[src/rtl/mem_bus_arbiter.sv]
`default_nettype none
// +------------------------------------------------------------------+
// | mem_bus_arbiter: round-robin sharing of one single-port memory   |
// | between a CPU data port (m0) and a secondary master (m1).        |
// | Rev 1.0                                                          |
// +------------------------------------------------------------------+
module mem_bus_arbiter #(
  parameter int ADDR_W = 32,
  parameter int DATA_W = 32,
  parameter int RD_LAT = 1
) (
  input  logic              clk,
  input  logic              rst,
  input  logic              m0_req,
  input  logic              m0_we,
  input  logic [ADDR_W-1:0] m0_addr,
  input  logic [DATA_W-1:0] m0_wdata,
  output logic [DATA_W-1:0] m0_rdata,
  output logic              m0_ack,
  output logic              m0_stall,
  input  logic              m1_req,
  input  logic              m1_we,
  input  logic [ADDR_W-1:0] m1_addr,
  input  logic [DATA_W-1:0] m1_wdata,
  output logic [DATA_W-1:0] m1_rdata,
  output logic              m1_ack,
  output logic [1:0]        gnt,
  output logic              mem_en,
  output logic              mem_we,
  output logic [ADDR_W-1:0] mem_addr,
  output logic [DATA_W-1:0] mem_wdata,
  input  logic [DATA_W-1:0] mem_rdata
);

  localparam int CNT_W = $clog2(RD_LAT + 1);

  localparam logic [1:0] C_ST_IDLE  = 2'd0;
  localparam logic [1:0] C_ST_ISSUE = 2'd1;
  localparam logic [1:0] C_ST_WAIT  = 2'd2;
  localparam logic [1:0] C_ST_ACK   = 2'd3;

  localparam logic [CNT_W-1:0] C_CNT_LOAD = CNT_W'(RD_LAT - 1);
  localparam logic [CNT_W-1:0] C_CNT_ONE  = CNT_W'(1);

  generate
    if (RD_LAT < 1 || RD_LAT > 4) begin : g_bad_rd_lat
      $error("mem_bus_arbiter: RD_LAT must be in 1..4");
    end
  endgenerate

  logic [1:0]        state_q, state_d;
  logic [1:0]        gnt_q, gnt_d;
  logic              last_gnt_q, last_gnt_d;  // 1 = port 1 owned the last transaction
  logic              we_q, we_d;
  logic [ADDR_W-1:0] addr_q, addr_d;
  logic [DATA_W-1:0] wdata_q, wdata_d;
  logic [CNT_W-1:0]  cnt_q, cnt_d;
  logic [DATA_W-1:0] m0_rdata_q, m0_rdata_d;
  logic [DATA_W-1:0] m1_rdata_q, m1_rdata_d;

  logic w_any_req;
  logic w_win1;

  assign w_any_req = m0_req | m1_req;
  assign w_win1    = m1_req & (~m0_req | ~last_gnt_q);

  always_ff @(posedge clk) begin
    if (rst) begin
      state_q <= C_ST_IDLE;
    end else begin
      state_q <= state_d;
    end
  end

  always_comb begin
    state_d = state_q;
    case (state_q)
      C_ST_IDLE:  if (w_any_req) state_d = C_ST_ISSUE;
      C_ST_ISSUE: state_d = we_q ? C_ST_ACK : C_ST_WAIT;
      C_ST_WAIT:  if (cnt_q == '0) state_d = C_ST_ACK;
      C_ST_ACK:   state_d = C_ST_IDLE;
      default:    state_d = C_ST_IDLE;
    endcase
  end

  always_comb begin
    mem_en = (state_q == C_ST_ISSUE);
    mem_we = (state_q == C_ST_ISSUE) & we_q;
    m0_ack = (state_q == C_ST_ACK) & gnt_q[0];
    m1_ack = (state_q == C_ST_ACK) & gnt_q[1];
  end

  always_comb begin
    gnt_d      = gnt_q;
    last_gnt_d = last_gnt_q;
    we_d       = we_q;
    addr_d     = addr_q;
    wdata_d    = wdata_q;
    cnt_d      = cnt_q;
    m0_rdata_d = m0_rdata_q;
    m1_rdata_d = m1_rdata_q;
    case (state_q)
      C_ST_IDLE: begin
        if (w_any_req) begin
          gnt_d   = w_win1 ? 2'b10 : 2'b01;
          we_d    = w_win1 ? m1_we : m0_we;
          addr_d  = w_win1 ? m1_addr : m0_addr;
          wdata_d = w_win1 ? m1_wdata : m0_wdata;
        end
      end
      C_ST_ISSUE: begin
        if (!we_q) cnt_d = C_CNT_LOAD;
      end
      C_ST_WAIT: begin
        // Counter at zero marks the cycle mem_rdata is valid
        if (cnt_q == '0) begin
          if (gnt_q[1]) m1_rdata_d = mem_rdata;
          else          m0_rdata_d = mem_rdata;
        end else begin
          cnt_d = cnt_q - C_CNT_ONE;
        end
      end
      C_ST_ACK: begin
        last_gnt_d = gnt_q[1];
        gnt_d      = 2'b00;
      end
      default: begin
        gnt_d = 2'b00;
      end
    endcase
  end

  always_ff @(posedge clk) begin
    if (rst) begin
      gnt_q      <= 2'b00;
      last_gnt_q <= 1'b1;
      we_q       <= 1'b0;
      addr_q     <= '0;
      wdata_q    <= '0;
      cnt_q      <= '0;
      m0_rdata_q <= '0;
      m1_rdata_q <= '0;
    end else begin
      gnt_q      <= gnt_d;
      last_gnt_q <= last_gnt_d;
      we_q       <= we_d;
      addr_q     <= addr_d;
      wdata_q    <= wdata_d;
      cnt_q      <= cnt_d;
      m0_rdata_q <= m0_rdata_d;
      m1_rdata_q <= m1_rdata_d;
    end
  end

  assign gnt       = gnt_q;
  assign mem_addr  = addr_q;
  assign mem_wdata = wdata_q;
  assign m0_rdata  = m0_rdata_q;
  assign m1_rdata  = m1_rdata_q;
  assign m0_stall  = m0_req & ~m0_ack;

endmodule
`default_nettype wire

[config.mk]
export PLATFORM = ihp-sg13g2
export DESIGN_NAME = mem_bus_arbiter
export DESIGN_NICKNAME = d
export VERILOG_FILES = /design/src/rtl/mem_bus_arbiter.sv
export SDC_FILE = /design/constraint.sdc
export NUM_CORES = 1
export LEC_CHECK = 0
export BUFFER_PORTS_ARGS = -buffer_cell sg13g2_buf_1
export CAP_MARGIN = 15
export CORE_ASPECT_RATIO = 1.75
export CORE_MARGIN = 17
export CORE_UTILIZATION = 38
export DETAILED_ROUTE_END_ITERATION = 8
export PLACE_DENSITY_LB_ADDON = 0.08
export SYNTH_ARGS = -nofsm -noshare
export SYNTH_HDL_FRONTEND = slang
export SYNTH_SLANG_ARGS = --single-unit
[constraint.sdc]
create_clock -name clk -period 2.8 [get_ports clk]
set_input_delay 0.56 -clock clk [delete_from_list [all_inputs] [get_ports clk]]
set_output_delay 0.56 -clock clk [all_outputs]
set_load 0.005 [all_outputs]
[ihp-sg13g2_excerpts/config.mk]
# Excerpt of ihp-sg13g2/config.mk
# A value set with ?= is a default, which the design's own settings replace.
export DONT_USE_CELLS += \
sg13g2_lgcp_1 \
sg13g2_sighold \
sg13g2_slgcp_1 \
sg13g2_dfrbp_2
export CORE_MARGIN ?= 17.5
export PLACE_DENSITY ?= 0.65
export MIN_ROUTING_LAYER    ?= Metal2
export MAX_ROUTING_LAYER    ?= Metal5
[ihp-sg13g2_excerpts/tech.lef]
# Excerpt of ihp-sg13g2/lef/sg13g2_tech.lef
LAYER Metal1
  TYPE ROUTING ;
  DIRECTION HORIZONTAL ;
  PITCH 0.42 ;
  WIDTH 0.16 ;
END Metal1
LAYER Metal2
  TYPE ROUTING ;
  DIRECTION VERTICAL ;
  PITCH 0.48 ;
  WIDTH 0.20 ;
END Metal2
LAYER Metal3
  TYPE ROUTING ;
  DIRECTION HORIZONTAL ;
  PITCH 0.42 ;
  WIDTH 0.20 ;
END Metal3
LAYER Metal4
  TYPE ROUTING ;
  DIRECTION VERTICAL ;
  PITCH 0.48 ;
  WIDTH 0.20 ;
END Metal4
LAYER Metal5
  TYPE ROUTING ;
  DIRECTION HORIZONTAL ;
  PITCH 0.42 ;
  WIDTH 0.20 ;
END Metal5
# Excerpt of ihp-sg13g2/lef/sg13g2_stdcell.lef
SITE CoreSite
  CLASS CORE ;
  SIZE 0.48 BY 3.78 ;
END CoreSite
[ihp-sg13g2_excerpts/setRC.tcl]
# Excerpt of ihp-sg13g2/setRC.tcl
# kohm/um and pF/um, for estimates until the routed wires are extracted.
set_layer_rc -layer Metal2 -resistance 2.53519E-03 -capacitance 1.69121E-04
set_layer_rc -layer Metal3 -resistance 1.54329E-03 -capacitance 1.82832E-04
set_layer_rc -layer Metal4 -resistance 6.31424E-04 -capacitance 1.66454E-04
set_layer_rc -layer Metal5 -resistance 6.84051E-04 -capacitance 8.57431E-05
set_wire_rc -signal -resistance 2.07259E-03 -capacitance 1.73072E-04
set_wire_rc -clock -resistance 2.48603E-03 -capacitance 1.44812E-04
[ihp-sg13g2_excerpts/cells.lib]
/* Excerpt of the cell library that the flow read, with its values unchanged. It holds, for a
   selection of cell families, the type with the most instances after synthesis of run 1. It also
   covers part of the worst setup path after layout of run 1. Delay tables are given for some arcs
   of that path. Further tables are examples, with their first few index points only. Everything
   else is left out. */
/* ihp-sg13g2/lib/sg13g2_stdcell_typ_1p20V_25C.lib */
library (sg13g2_stdcell_typ_1p20V_25C) {
  delay_model : table_lookup;
  capacitive_load_unit (1,pf);
  leakage_power_unit : "1pW";
  time_unit : "1ns";
  voltage_unit : "1V";
  nom_temperature : 25;
  nom_voltage : 1.2;
  operating_conditions (sg13g2_stdcell_typ_1p20V_25C) {
    process : 1;
    temperature : 25;
    voltage : 1.2;
  }
  power_lut_template (POWER_7x7ds1) {
    variable_1 : input_transition_time;
    variable_2 : total_output_net_capacitance;
  }
  lu_table_template (TIMING_DELAY_7x7ds1) {
    variable_1 : input_net_transition;
    variable_2 : total_output_net_capacitance;
  }
  power_lut_template (passive_POWER_7x1ds1) {
    variable_1 : input_transition_time;
  }
  cell (sg13g2_a21oi_1) {
    area : 9.072;
    cell_leakage_power : 114.477;
    pin (Y) {
      direction : "output";
      function : "!((A1*A2)+B1)";
      max_capacitance : 0.3;
    }
    pin (A1) {
      direction : "input";
      capacitance : 0.00301392;
      rise_capacitance : 0.00298592;
      fall_capacitance : 0.00304192;
    }
    pin (A2) {
      direction : "input";
      capacitance : 0.00304949;
      rise_capacitance : 0.00309582;
      fall_capacitance : 0.00300316;
    }
    pin (B1) {
      direction : "input";
      capacitance : 0.00287829;
      rise_capacitance : 0.0029488;
      fall_capacitance : 0.00280779;
    }
  }
  cell (sg13g2_and3_1) {
    area : 12.7008;
    pin (X) {
      direction : "output";
      function : "(A*B*C)";
      max_capacitance : 0.3;
      timing () {
        related_pin : "C";
        timing_sense : positive_unate;
        timing_type : combinational;
        cell_rise (TIMING_DELAY_7x7ds1) {
          index_1 ("0.0186, 0.0966, 0.174, 0.3294, 0.6408, 1.263, 2.5074");
          index_2 ("0.001, 0.0234, 0.039, 0.0648, 0.108, 0.18, 0.3");
          values ( \
            "0.102966, 0.178324, 0.22243, 0.294124, 0.413739, 0.612853, 0.944214", \
            "0.132, 0.208011, 0.252019, 0.323793, 0.443281, 0.642261, 0.973695", \
            "0.152779, 0.230248, 0.274508, 0.346346, 0.466001, 0.665074, 0.997022", \
            "0.18448, 0.264937, 0.309197, 0.381143, 0.500783, 0.699853, 1.03113", \
            "0.230182, 0.31692, 0.361601, 0.433694, 0.553215, 0.752401, 1.08406", \
            "0.288852, 0.39, 0.4359, 0.508476, 0.62829, 0.827051, 1.15799", \
            "0.366046, 0.489932, 0.541633, 0.617824, 0.73948, 0.938305, 1.27002" \
          );
        }
      }
    }
    pin (A) {
      direction : "input";
      capacitance : 0.00253572;
      rise_capacitance : 0.0025286;
      fall_capacitance : 0.00254283;
    }
    pin (B) {
      direction : "input";
      capacitance : 0.00251441;
      rise_capacitance : 0.00255653;
      fall_capacitance : 0.00247229;
    }
    pin (C) {
      direction : "input";
      capacitance : 0.00252248;
      rise_capacitance : 0.00257661;
      fall_capacitance : 0.00246835;
    }
  }
  cell (sg13g2_buf_1) {
    area : 7.2576;
    cell_leakage_power : 110.317;
    pin (X) {
      direction : "output";
      function : "A";
      max_capacitance : 0.3;
      timing () {
        related_pin : "A";
        timing_sense : positive_unate;
        timing_type : combinational;
        cell_rise (TIMING_DELAY_7x7ds1) {
          index_1 ("0.0186, 0.0966, 0.174, 0.3294, 0.6408, 1.263, 2.5074");
          index_2 ("0.001, 0.0234, 0.039, 0.0648, 0.108, 0.18, 0.3");
          values ( \
            "0.0497009, 0.115315, 0.158891, 0.230819, 0.350969, 0.551218, 0.884669", \
            "0.0829743, 0.149228, 0.192875, 0.26469, 0.385024, 0.585176, 0.91895", \
            "0.103788, 0.170779, 0.214343, 0.286279, 0.406452, 0.606907, 0.940268", \
            "0.132908, 0.202704, 0.246186, 0.317797, 0.437829, 0.63809, 0.971759", \
            "0.172056, 0.249008, 0.292117, 0.363637, 0.483223, 0.683356, 1.01661", \
            "0.224761, 0.315172, 0.358203, 0.429152, 0.5489, 0.747993, 1.08054", \
            "0.295565, 0.406667, 0.45348, 0.525325, 0.64542, 0.845755, 1.1786" \
          );
        }
      }
    }
    pin (A) {
      direction : "input";
      capacitance : 0.00226339;
      rise_capacitance : 0.00229273;
      fall_capacitance : 0.00223405;
    }
  }
  cell (sg13g2_dfrbpq_1) {
    area : 48.9888;
    cell_leakage_power : 510.516;
    pin (Q) {
      direction : "output";
      function : "IQ";
      max_capacitance : 0.3;
    }
    pin (CLK) {
      direction : "input";
      capacitance : 0.00276968;
      rise_capacitance : 0.00296935;
      fall_capacitance : 0.00253673;
      internal_power () {
        rise_power (passive_POWER_7x1ds1) {
          index_1 ("0.0186, 0.0966");
          values ( \
            "0.0110468, 0.0106605" \
          );
        }
      }
    }
    pin (D) {
      direction : "input";
      capacitance : 0.00141962;
      rise_capacitance : 0.00140953;
      fall_capacitance : 0.00142972;
    }
    pin (RESET_B) {
      direction : "input";
      capacitance : 0.00508666;
      rise_capacitance : 0.00509659;
      fall_capacitance : 0.00507838;
    }
    ff (IQ,IQN) {
      clear : "RESET_B'";
      clocked_on : "CLK";
      next_state : "D";
    }
  }
  cell (sg13g2_nand2_1) {
    area : 7.2576;
    cell_leakage_power : 81.2456;
    pin (Y) {
      direction : "output";
      function : "!(A*B)";
      max_capacitance : 0.3;
      internal_power () {
        related_pin : "B";
        rise_power (POWER_7x7ds1) {
          index_1 ("0.0186, 0.0966, 0.174");
          index_2 ("0.001, 0.0234, 0.039");
          values ( \
            "0.00191815, 0.00206323, 0.00203896", \
            "0.00176814, 0.00192937, 0.00193448", \
            "0.00188254, 0.00186873, 0.00190522" \
          );
        }
      }
    }
    pin (A) {
      direction : "input";
      capacitance : 0.00288593;
      rise_capacitance : 0.00292764;
      fall_capacitance : 0.00284422;
    }
    pin (B) {
      direction : "input";
      capacitance : 0.00297812;
      rise_capacitance : 0.00309603;
      fall_capacitance : 0.0028602;
    }
  }
  cell (sg13g2_nor2_1) {
    area : 7.2576;
    pin (Y) {
      direction : "output";
      function : "!(A+B)";
      max_capacitance : 0.3;
      timing () {
        related_pin : "B";
        timing_sense : negative_unate;
        timing_type : combinational;
        cell_fall (TIMING_DELAY_7x7ds1) {
          index_1 ("0.0186, 0.0966, 0.174, 0.3294, 0.6408, 1.263, 2.5074");
          index_2 ("0.001, 0.0234, 0.039, 0.0648, 0.108, 0.18, 0.3");
          values ( \
            "0.0219387, 0.0737406, 0.108211, 0.165142, 0.260506, 0.419373, 0.68405", \
            "0.0431965, 0.119781, 0.157191, 0.215366, 0.310773, 0.469518, 0.734276", \
            "0.0545436, 0.154157, 0.198188, 0.261703, 0.359724, 0.518755, 0.783124", \
            "0.0688692, 0.205559, 0.262306, 0.339533, 0.449556, 0.615191, 0.880689", \
            "0.0873237, 0.280785, 0.358076, 0.459941, 0.597672, 0.790102, 1.0737", \
            "0.10902, 0.384406, 0.495475, 0.63532, 0.822689, 1.06863, 1.40788", \
            "0.131103, 0.515321, 0.67762, 0.882984, 1.14255, 1.48329, 1.92656" \
          );
        }
      }
    }
    pin (A) {
      direction : "input";
      capacitance : 0.00304068;
      rise_capacitance : 0.00301218;
      fall_capacitance : 0.00306918;
    }
    pin (B) {
      direction : "input";
      capacitance : 0.00291906;
      rise_capacitance : 0.00299277;
      fall_capacitance : 0.00284534;
    }
  }
}
# After elaboration in Yosys (flattened, before gate mapping)
# Cells that the tools add are included.
[word_totals]
word_cells = 50
ff_bits = 135
input_bits = 166
[classes]
n_reduce_logical = 9
eq_ne = 6
n_addsub = 1
n_mux = 13
bitwise_logic = 12
[ops]
columns = ["cell", "count"]
rows = [
  ["$mux W32", 2],
  ["$mux W2", 4],
  ["$pmux W2 S4", 1],
  ["$reduce_and A2 Y1", 4],
  ["$ne A2 B2 Y1 const B", 3],
  ["$reduce_and A3 Y1", 2],
  ["$and A1 B1 Y1", 5],
  ["$not A1 Y1", 5],
  ["$eq A2 B2 Y1 const B", 2],
  ["$mux W1", 4],
  ["$pmux W2 S2", 1],
  ["$reduce_bool A2 Y1", 2],
  ["$eq A2 B1 Y1 const B", 1],
  ["$logic_not A2 Y1", 1],
  ["$or A1 B1 Y1", 2],
  ["$pmux W1 S2", 1],
  ["$sub A1 B1 Y1 const B", 1],
]

# Logic depth before layout (Yosys ltp)
# Gate-level depths: netlist of run 1.
[logic_depth]
word_depth = 6
depth_mapped = 8
depth_no_buf = 4

# Worst setup path after synthesis of run 1
# OpenSTA, ideal clock, no wires.
[synth_timing]
path_type = "input to register"
from = "input m0_req"
to = "register addr_q[30] (netlist: mem_addr[30])"
cell_stages = 6
t_arrival_ns = 1.135
n_path_buf = 2
path_slack_ns = 1.539
required_ns = 2.674
cell_sequence = "inv_1 > nor4_2 > buf_4 > buf_8 > a22oi_1 > a21oi_1"
[synth_via]
elab_chain_cells = 4
elab_cells_between_ends = 6
classes_between = "mux: 1; bitwise: 4; reduce/logical: 1"
[synth_lines]
columns = ["item", "line_no", "text"]
rows = [
  ["start: declaration", "14", "input logic m0_req,"],
  ["$not A1 Y1", "65", "assign w_win1 = m1_req & (~m0_req | ~last_gnt_q);"],
  ["$or A1 B1 Y1", "65", ""],
  ["$and A1 B1 Y1", "65", ""],
  ["$mux W32", "107", "addr_d = w_win1 ? m1_addr : m0_addr;"],
  ["end signal: assignment", "147", "addr_q <= addr_d;"],
  ["end: declaration", "55", "logic [ADDR_W-1:0] addr_q, addr_d;"],
]
# Parallel ways exist; a longest one is shown, timed or not.
# A chain may end at the register's enable or synchronous reset.

# Worst setup path after layout of run 1
[layout_timing]
from = "register state_q[0]"
to = "output m0_stall"
[layout_via]
elab_chain_cells = 4
[layout_lines]
columns = ["item", "line_no", "text"]
rows = [
  ["start: declaration", "51", "logic [1:0] state_q, state_d;"],
  ["start signal: assignment", "71", "state_q <= state_d;"],
  ["$eq A2 B2 Y1", "89", "m0_ack = (state_q == C_ST_ACK) & gnt_q[0];"],
  ["$and A1 B1 Y1", "89", ""],
  ["$not A1 Y1", "160", "assign m0_stall = m0_req & ~m0_ack;"],
  ["$and A1 B1 Y1", "160", ""],
  ["end: declaration", "20", "output logic m0_stall,"],
]
# No other way between the ends.

# The excerpt's cells in the synthesized netlist of run 1
[synth_cell_usage]
columns = ["lib_cell", "count", "total_area_um2"]
rows = [
  ["nand2_1", 198, 1437.0],
  ["dfrbpq_1", 134, 6564.5],
  ["a21oi_1", 131, 1188.4],
  ["buf_1", 23, 166.9],
  ["nor2_1", 6, 43.5],
  ["and3_1", 3, 38.1],
  ["other types (15)", 118, 1394.6],
  ["all cells", 613, 10833.1],
]

# Slew, load and delay along the final worst setup path of run 1
# Extracted parasitics: loads include the wires, and delays are computed at the effective capacitance, not at the whole load.
[layout_launch]
path_type = "register to output"
launch_clock_arrival_ns = 0.3544
[layout_path_arcs]
columns = ["lib_cell", "pins", "edge_in_out", "input_wire_delay_ns", "input_transition_ns", "fanout", "load_pF", "cell_delay_ns"]
rows = [
  ["dfrbpq_1", "CLK->Q", "rise->rise", 0.0000, 0.0218, 7, 0.0305, 0.2426],
  ["buf_1", "A->X", "rise->rise", 0.0004, 0.1292, 6, 0.0273, 0.1691],
  ["and3_1", "C->X", "rise->rise", 0.0002, 0.1177, 2, 0.0080, 0.1613],
  ["nor2_1", "B->Y", "rise->fall", 0.0001, 0.0519, 1, 0.0032, 0.0373],
  ["buf_1", "A->X", "fall->fall", 0.0000, 0.0322, 1, 0.0127, 0.0872],
]
[layout_capture]
t_arrival_ns = 1.0529
required_ns = 2.2400
path_slack_ns = 1.1871

==> impl_metrics.ini, run 1 <==
[detailed_routing]
metal4WireLength_um = 542
post_drt_wl_per_cell_um = 25.8
drt_wl_total_um = 28900
dr.pass1.iters = 4
ant_nets = 0
wirelength_metal2_um = 14800
vias_per_cell = 5.10
highest_layer = Metal4
wl_metal3_um = 13600
drtIter0Drc = 226
vias = 5711
drc = 0

[pwr]
p_leak_nw = 843
vdd_drop_max_v = 0.00681
p_switching_uw = 983
swShare_pct = 17.6
p_int_mw = 4.59
powerDensity_nw_per_um2 = 362
power_frac_seq_pct = 49.9
p_comb_share_pct = 7.0
p_clk_share_pct = 43.1

[synth]
syn-mean-instance-area_um2 = 17.7
synth_cell_type_count = 21
synth.cell_area_um2 = 10800
ys_ff_latch = 134
synth-seq-area-share_pct = 60.6
yosys_warnings = 1
synthCells = 613

[timing]
finalSetupTns_ps = 0
max_freq_mhz = 620
rsz0062_at_grt = no
finClkSkew_ps = 9.86
worst_pin_slew_ps = 376
final.period_utilization_pct = 57.6
min_period_ps = 1610
drv_slew = 0
setup_viol = 0
drv_fanout = 1
timing.slew.headroom_pct = 85.0
hold_viol_final = 0

[floorplanning]
rows = 58
die_h_um = 257
start_util_pct = 38.9
nWellTaps = 0
dieArea_um2 = 41600
num_io_pins = 301
die_width_um = 162
core_um2 = 27900

[final_layout]
drive_above_1_share_pct = 4.74
antenna_cells = 0
area_delta_synth_final_pct = 42.1
fillers = 1657
nets = 1281
stdcell_count = 1119

[cts]
cts_setup_buffers = 0
ctsHoldBuffers = 0
htree_levels = 5
clock_path_buffers = 3
cts_buffers = 49
cts_root_buf = buf_8
cts_resized = 0
cts_sinks = 134
tritoncts = built
clk_pin_slew_worst_paths_ps = 20
clk_latency_ps = 360

[global_route]
grt_pass1_wl_um = 42900
grt-ovfl-total = 0
grt_max_degree = 17
grt_pass1_vias = 5978
antenna_found_initial = 0
track_usage_pct = 9.28

[place]
detailed_place_hpwl_um = 23800
dp_cells = 1064
io_buffer_count = 300
place.gp.congestion = 0.623

[worst_setup_path]
r2r_slack_ps = 1220
path_class = reg2out
worstPathRequired_ps = 2240
worstPathArrival_ps = 1050
cp_max_fo = 7
startpoint_type = flop
cp-end-kind = primary output

[outcome]
violations = max-fanout violations
outcome = complete, but fails checks

[run]
max_cap_violations = 0

[hold_path]
hold_class = reg2reg
[power groups by stage]
stage	Sequential [mW]	Clock, mW	Combinational [mW]
floorplan	2.79	0	0.229
global placement	2.80	0	0.392
detailed placement	2.80	0	0.392
CTS	2.78	2.44	0.394
global route	2.79	2.54	0.441
finish	2.78	2.40	0.391
[layout make-up]
cell class | count | area (um2) | area share, %
inverters | 2 | 10.9 | 0.0707
clock inverters | 6 | 32.7 | 0.212
multi-input cells | 422 | 3610 | 23.5
clock buffers | 49 | 1500 | 9.77
tie cells | 134 | 973 | 6.32
repair buffers | 372 | 2700 | 17.5
flip-flops and latches | 134 | 6560 | 42.6
[worst paths after layout]
check / endpoint / startpoint / cells after the start
worst max-delay path: m0_stall / state_q[0] / 4
worst min register to register: m0_rdata[26] / m0_rdata[26] / 2
worst min-delay path: m0_rdata[26] / m0_rdata[26] / 2
worst max register to register: mem_wdata[5] / state_q[0] / 8
[kinds of logic after synthesis]
kind of cell	after synthesis	synth area share, %
AOI/OAI and AO/OA	201	18.0
buffers and inverters	56	6.03
other	1	0.0670
and+or+nand+nor	221	15.3
DFF	134	60.6
[per-stage QoR]
step	area (um2)	worst slack [ps]	hold WS [ps]	power, mW	util [%]
final	15400	1190	292	5.57	55.2
after global routing	15400	1070	308	5.77	55.2
after CTS	15400	1140	295	5.61	55.2
after detailed placement	13900	911	289	3.19	49.7
after global placement	13900	959	285	3.19	49.7
after floorplan	11800	1540	285	3.02	-
[metal layers]
metal   GRT usage (%)  vias up
Metal5              0        -
Metal4          0.186        0
Metal3           15.2       49
Metal1              -     3104
Metal2           22.5     2558
[cell usage after synthesis]
master | instances | area [um2]
nor2b_1 | 3 | 27.2
or2_1 | 4 | 36.3
buf_2 | 12 | 109
inv_1 | 2 | 10.9
a22oi_1 | 65 | 705
and2_1 | 2 | 18.1
tiehi | 1 | 7.26
buf_4 | 9 | 131
nor4_2 | 1 | 21.8
nor2_1 | 6 | 43.5
a21o_1 | 2 | 25.4
nor2_2 | 2 | 21.8
nand2b_1 | 1 | 9.07
o21ai_1 | 3 | 27.2
a21oi_1 | 131 | 1190
buf_1 | 23 | 167
nand2_1 | 198 | 1440
nor3_1 | 1 | 9.07
buf_8 | 10 | 236
and3_1 | 3 | 38.1
dfrbpq_1 | 134 | 6560
[state kept, by name (all words and copies together), names as in the netlist]
register	count
state_q	2
we_q	1
m1_rdata	32
mem_wdata	32
last_gnt_q	1
mem_addr	32
m0_rdata	32
gnt	2
[critical path: stages (launching register included)]
cell and delay (ps):
dfrbpq_1 240, buf_1 170, and3_1 160, nor2_1 40, buf_1 90
[cells in the final DEF (no fill, tap or decap)]
| cell | n |
|---|---|
| buf_1 | 371 |
| nand2_1 | 198 |
| dfrbpq_1 | 134 |
| tiehi | 134 |
| a21oi_1 | 131 |
| a22oi_1 | 65 |
| buf_8 | 33 |
| buf_16 | 16 |
| inv_1 | 8 |
| nor2_1 | 6 |
| or2_1 | 4 |
| nor2b_1 | 3 |
| and3_1 | 3 |
| o21ai_1 | 3 |
| and2_1 | 2 |
| nor2_2 | 2 |
| a21o_1 | 2 |
| nor4_2 | 1 |
| nor3_1 | 1 |
| nand2b_1 | 1 |
| buf_2 | 1 |
(Power assumes the default switching activity.)
==> inputs of run 2 (changes only) <==
--- a/config.mk
+++ b/config.mk
@@ -5,6 +5,7 @@
 export SDC_FILE = /design/constraint.sdc
 export NUM_CORES = 1
 export LEC_CHECK = 0
+export ABC_AREA = 1
 export BUFFER_PORTS_ARGS = -buffer_cell sg13g2_buf_1
 export CAP_MARGIN = 15
 export CORE_ASPECT_RATIO = 1.75
==> constraint.sdc (replaced) <==
create_clock -name clk -period 1.4 [get_ports clk]
set_input_delay 0.28 -clock clk [delete_from_list [all_inputs] [get_ports clk]]
set_output_delay 0.28 -clock clk [all_outputs]
set_load 0.005 [all_outputs]
==> run 2 against run 1 <==
Net effect:
- the run still ends with max-fanout violations unresolved
- design area increased by 15%
- wire length increased by 9.3%
- critical path depth decreased by 1
- sequential share of layout area decreased by 5.4 points
- sequential power increased by 100%
- register-to-register slack got worse by 960 ps
==> impl_metrics.ini, run 2 <==
[timing]
hold_viol_final = 0
finalSetupTns_ps = 0
finClkSkew_ps = 6.92
max_freq_mhz = 763
setup_viol = 0
worst_pin_slew_ps = 258
final.period_utilization_pct = 93.7
drv_fanout = 1
worst_slack_ps = 88.7
timing.slew.headroom_pct = 89.7
min_period_ps = 1310
rsz0062_at_grt = yes
drv_slew = 0

[hold_path]
whs_endpoint = m1_rdata[30]
worstHoldStart = mem_rdata[30]
hold_class = in2reg
whs_path_depth = 3

[detailed_routing]
drt_wl_total_um = 31600
post_drt_wl_per_cell_um = 23.2
vias_per_cell = 4.80
vias = 6540
ant_nets = 0
dr.pass1.iters = 4
drtIter0Drc = 279
drc = 0

[place]
place_area_um2 = 16100
place.gp.congestion = 0.562
dp_cells = 1307
detailed_place_hpwl_um = 26600
io_buffer_count = 300
dp_slack_ps = 93.6

[final_layout]
post-route-cell-area_um2 = 17600
final_core_util_pct = 52.4
fillers = 2047
final_cell_mix = buf_1 (403), nand2_1 (183), dfrbpq_1 (134), tiehi (134), a21oi_1 (101)
multi_input_area_um2 = 4910
nets = 1524
stdcell_count = 1362
area_delta_synth_final_pct = 35.8
antenna_cells = 0
drive_above_1_share_pct = 14.0
final_common_cell = buf_1
seq_area_um2 = 6560

[floorplanning]
dieArea_um2 = 48400
start_util_pct = 38.5
rows = 64
die_width_um = 174
nWellTaps = 0
die_h_um = 278
core_um2 = 33700
num_io_pins = 301

[cts]
clk_pin_slew_worst_paths_ps = 20
clk_latency_ps = 370
tritoncts = built
cts_resized = 0
cts_sinks = 134
clock_path_buffers = 3
cts_root_buf = buf_8
ctsHoldBuffers = 0
cts_setup_buffers = 0
cts_buffers = 49
htree_levels = 5

[synth]
yosys.area.top_type = dfrbpq_1
synth_common_cells = nand2_1 (183), dfrbpq_1 (134), a21oi_1 (101)
synth_area_leaders = dfrbpq_1 (51%), nand2_1 (10%), a21oi_1 (7.1%)
ys_ff_latch = 134
syn-mean-instance-area_um2 = 15.9
synthCells = 814
yosys_warnings = 1
synth_cell_type_count = 23
ys.flop_type = dfrbpq_1
synth.top_cell.area_share_pct = 50.6
synth_most_common_cell = nand2_1
synth.cell_area_um2 = 13000
synth-seq-area-share_pct = 50.6

[pwr]
vdd_drop_max_v = 0.00545
powerDensity_nw_per_um2 = 658
p_leak_nw = 1080

[worst_setup_path]
rr_worst_depth = 8
r2r_end = mem_addr[4]
cp-end-kind = primary output
worstPathRequired_ps = 1120
worstPathArrival_ps = 1030
r2r_slack_ps = 260
cpPeakStageDelay_ps = 220
startpoint_type = flop
cp_max_fo = 6
r2r-start = state_q[1]
slowest_stage = dfrbpq_1
path_class = reg2out
crit_chain = nand2_1 -> nor2_1 -> buf_1

[global_route]
antenna_found_initial = 0
grt-ovfl-total = 0
grt_pass1_vias = 7012
track_usage_pct = 8.86
grt_pass1_wl_um = 47800
grt_max_degree = 17

[outcome]
outcome = complete, but fails checks
violations = max-fanout violations

[run]
max_cap_violations = 0
-- run 2: cell count changes after synthesis, moves of 30 or more --
cell / previous run / this run
o21ai_1: 3 / 65
a21oi_2: 0 / 31
nand2_2: 0 / 82
a22oi_1: 65 / 0
nand3_1: 0 / 69
inv_1: 2 / 68
a21oi_1: 131 / 101
-- run 2: cells by family after synthesis --
family / synth area share (%)
AOI/OAI and AO/OA: 15.1
buffers and inverters: 11.6
DFF: 50.6
other: 0.0559
and+or+nand+nor: 22.7
-- run 2: worst max-delay path by stage --
stage / startpoint / end / cells past startpoint
6_report: state_q[1] / m1_ack / 3
5_1_grt: state_q[1] / m0_stall / 4
2_1_floorplan: m1_req / gnt[0] / 8
4_1_cts: state_q[1] / m1_ack / 3
3_3_place_gp: m1_req / mem_addr[10] / 8
3_5_place_dp: m1_req / mem_wdata[17] / 10
-- run 2: area by class of cell --
cell class | instances | share of cell area, %
Tie cell | 134 | 5.52
Clock inverter | 6 | 0.185
Inverter | 71 | 2.28
Sequential cell | 134 | 37.2
Clock buffer | 49 | 8.53
Timing Repair Buffer | 426 | 18.4
Multi-Input combinational cell | 542 | 27.8
-- run 2: stage by stage --
stage / power (mW) / hold WS, ps
detailed placement: 6.86 / 278
CTS: 11.7 / 49.5
global placement: 6.85 / 272
floorplan: 6.49 / 273
global route: 12.1 / 61.9
finish: 11.6 / 83.9
-- run 2: critical path, delay by kind of cell, from the launching register on --
family | cells | cell delay (ps)
flops | 1 | 220
buf+inv | 1 | 140
simple gates | 2 | 310
-- run 2: where the power goes --
group	total, mW	internal (mW)	switching, mW
Clock	4.81	3.39	1.41
Sequential	5.64	5.54	0.0943
Combinational	1.16	0.465	0.694
-- run 2: layer usage --
metal	vias to the layer above	wire length, um	GRT usage, %
Metal3	71	14900	14.4
Metal4	0	585	0.142
Metal1	3696	-	-
Metal2	2773	16200	21.8
Metal5	-	0	0
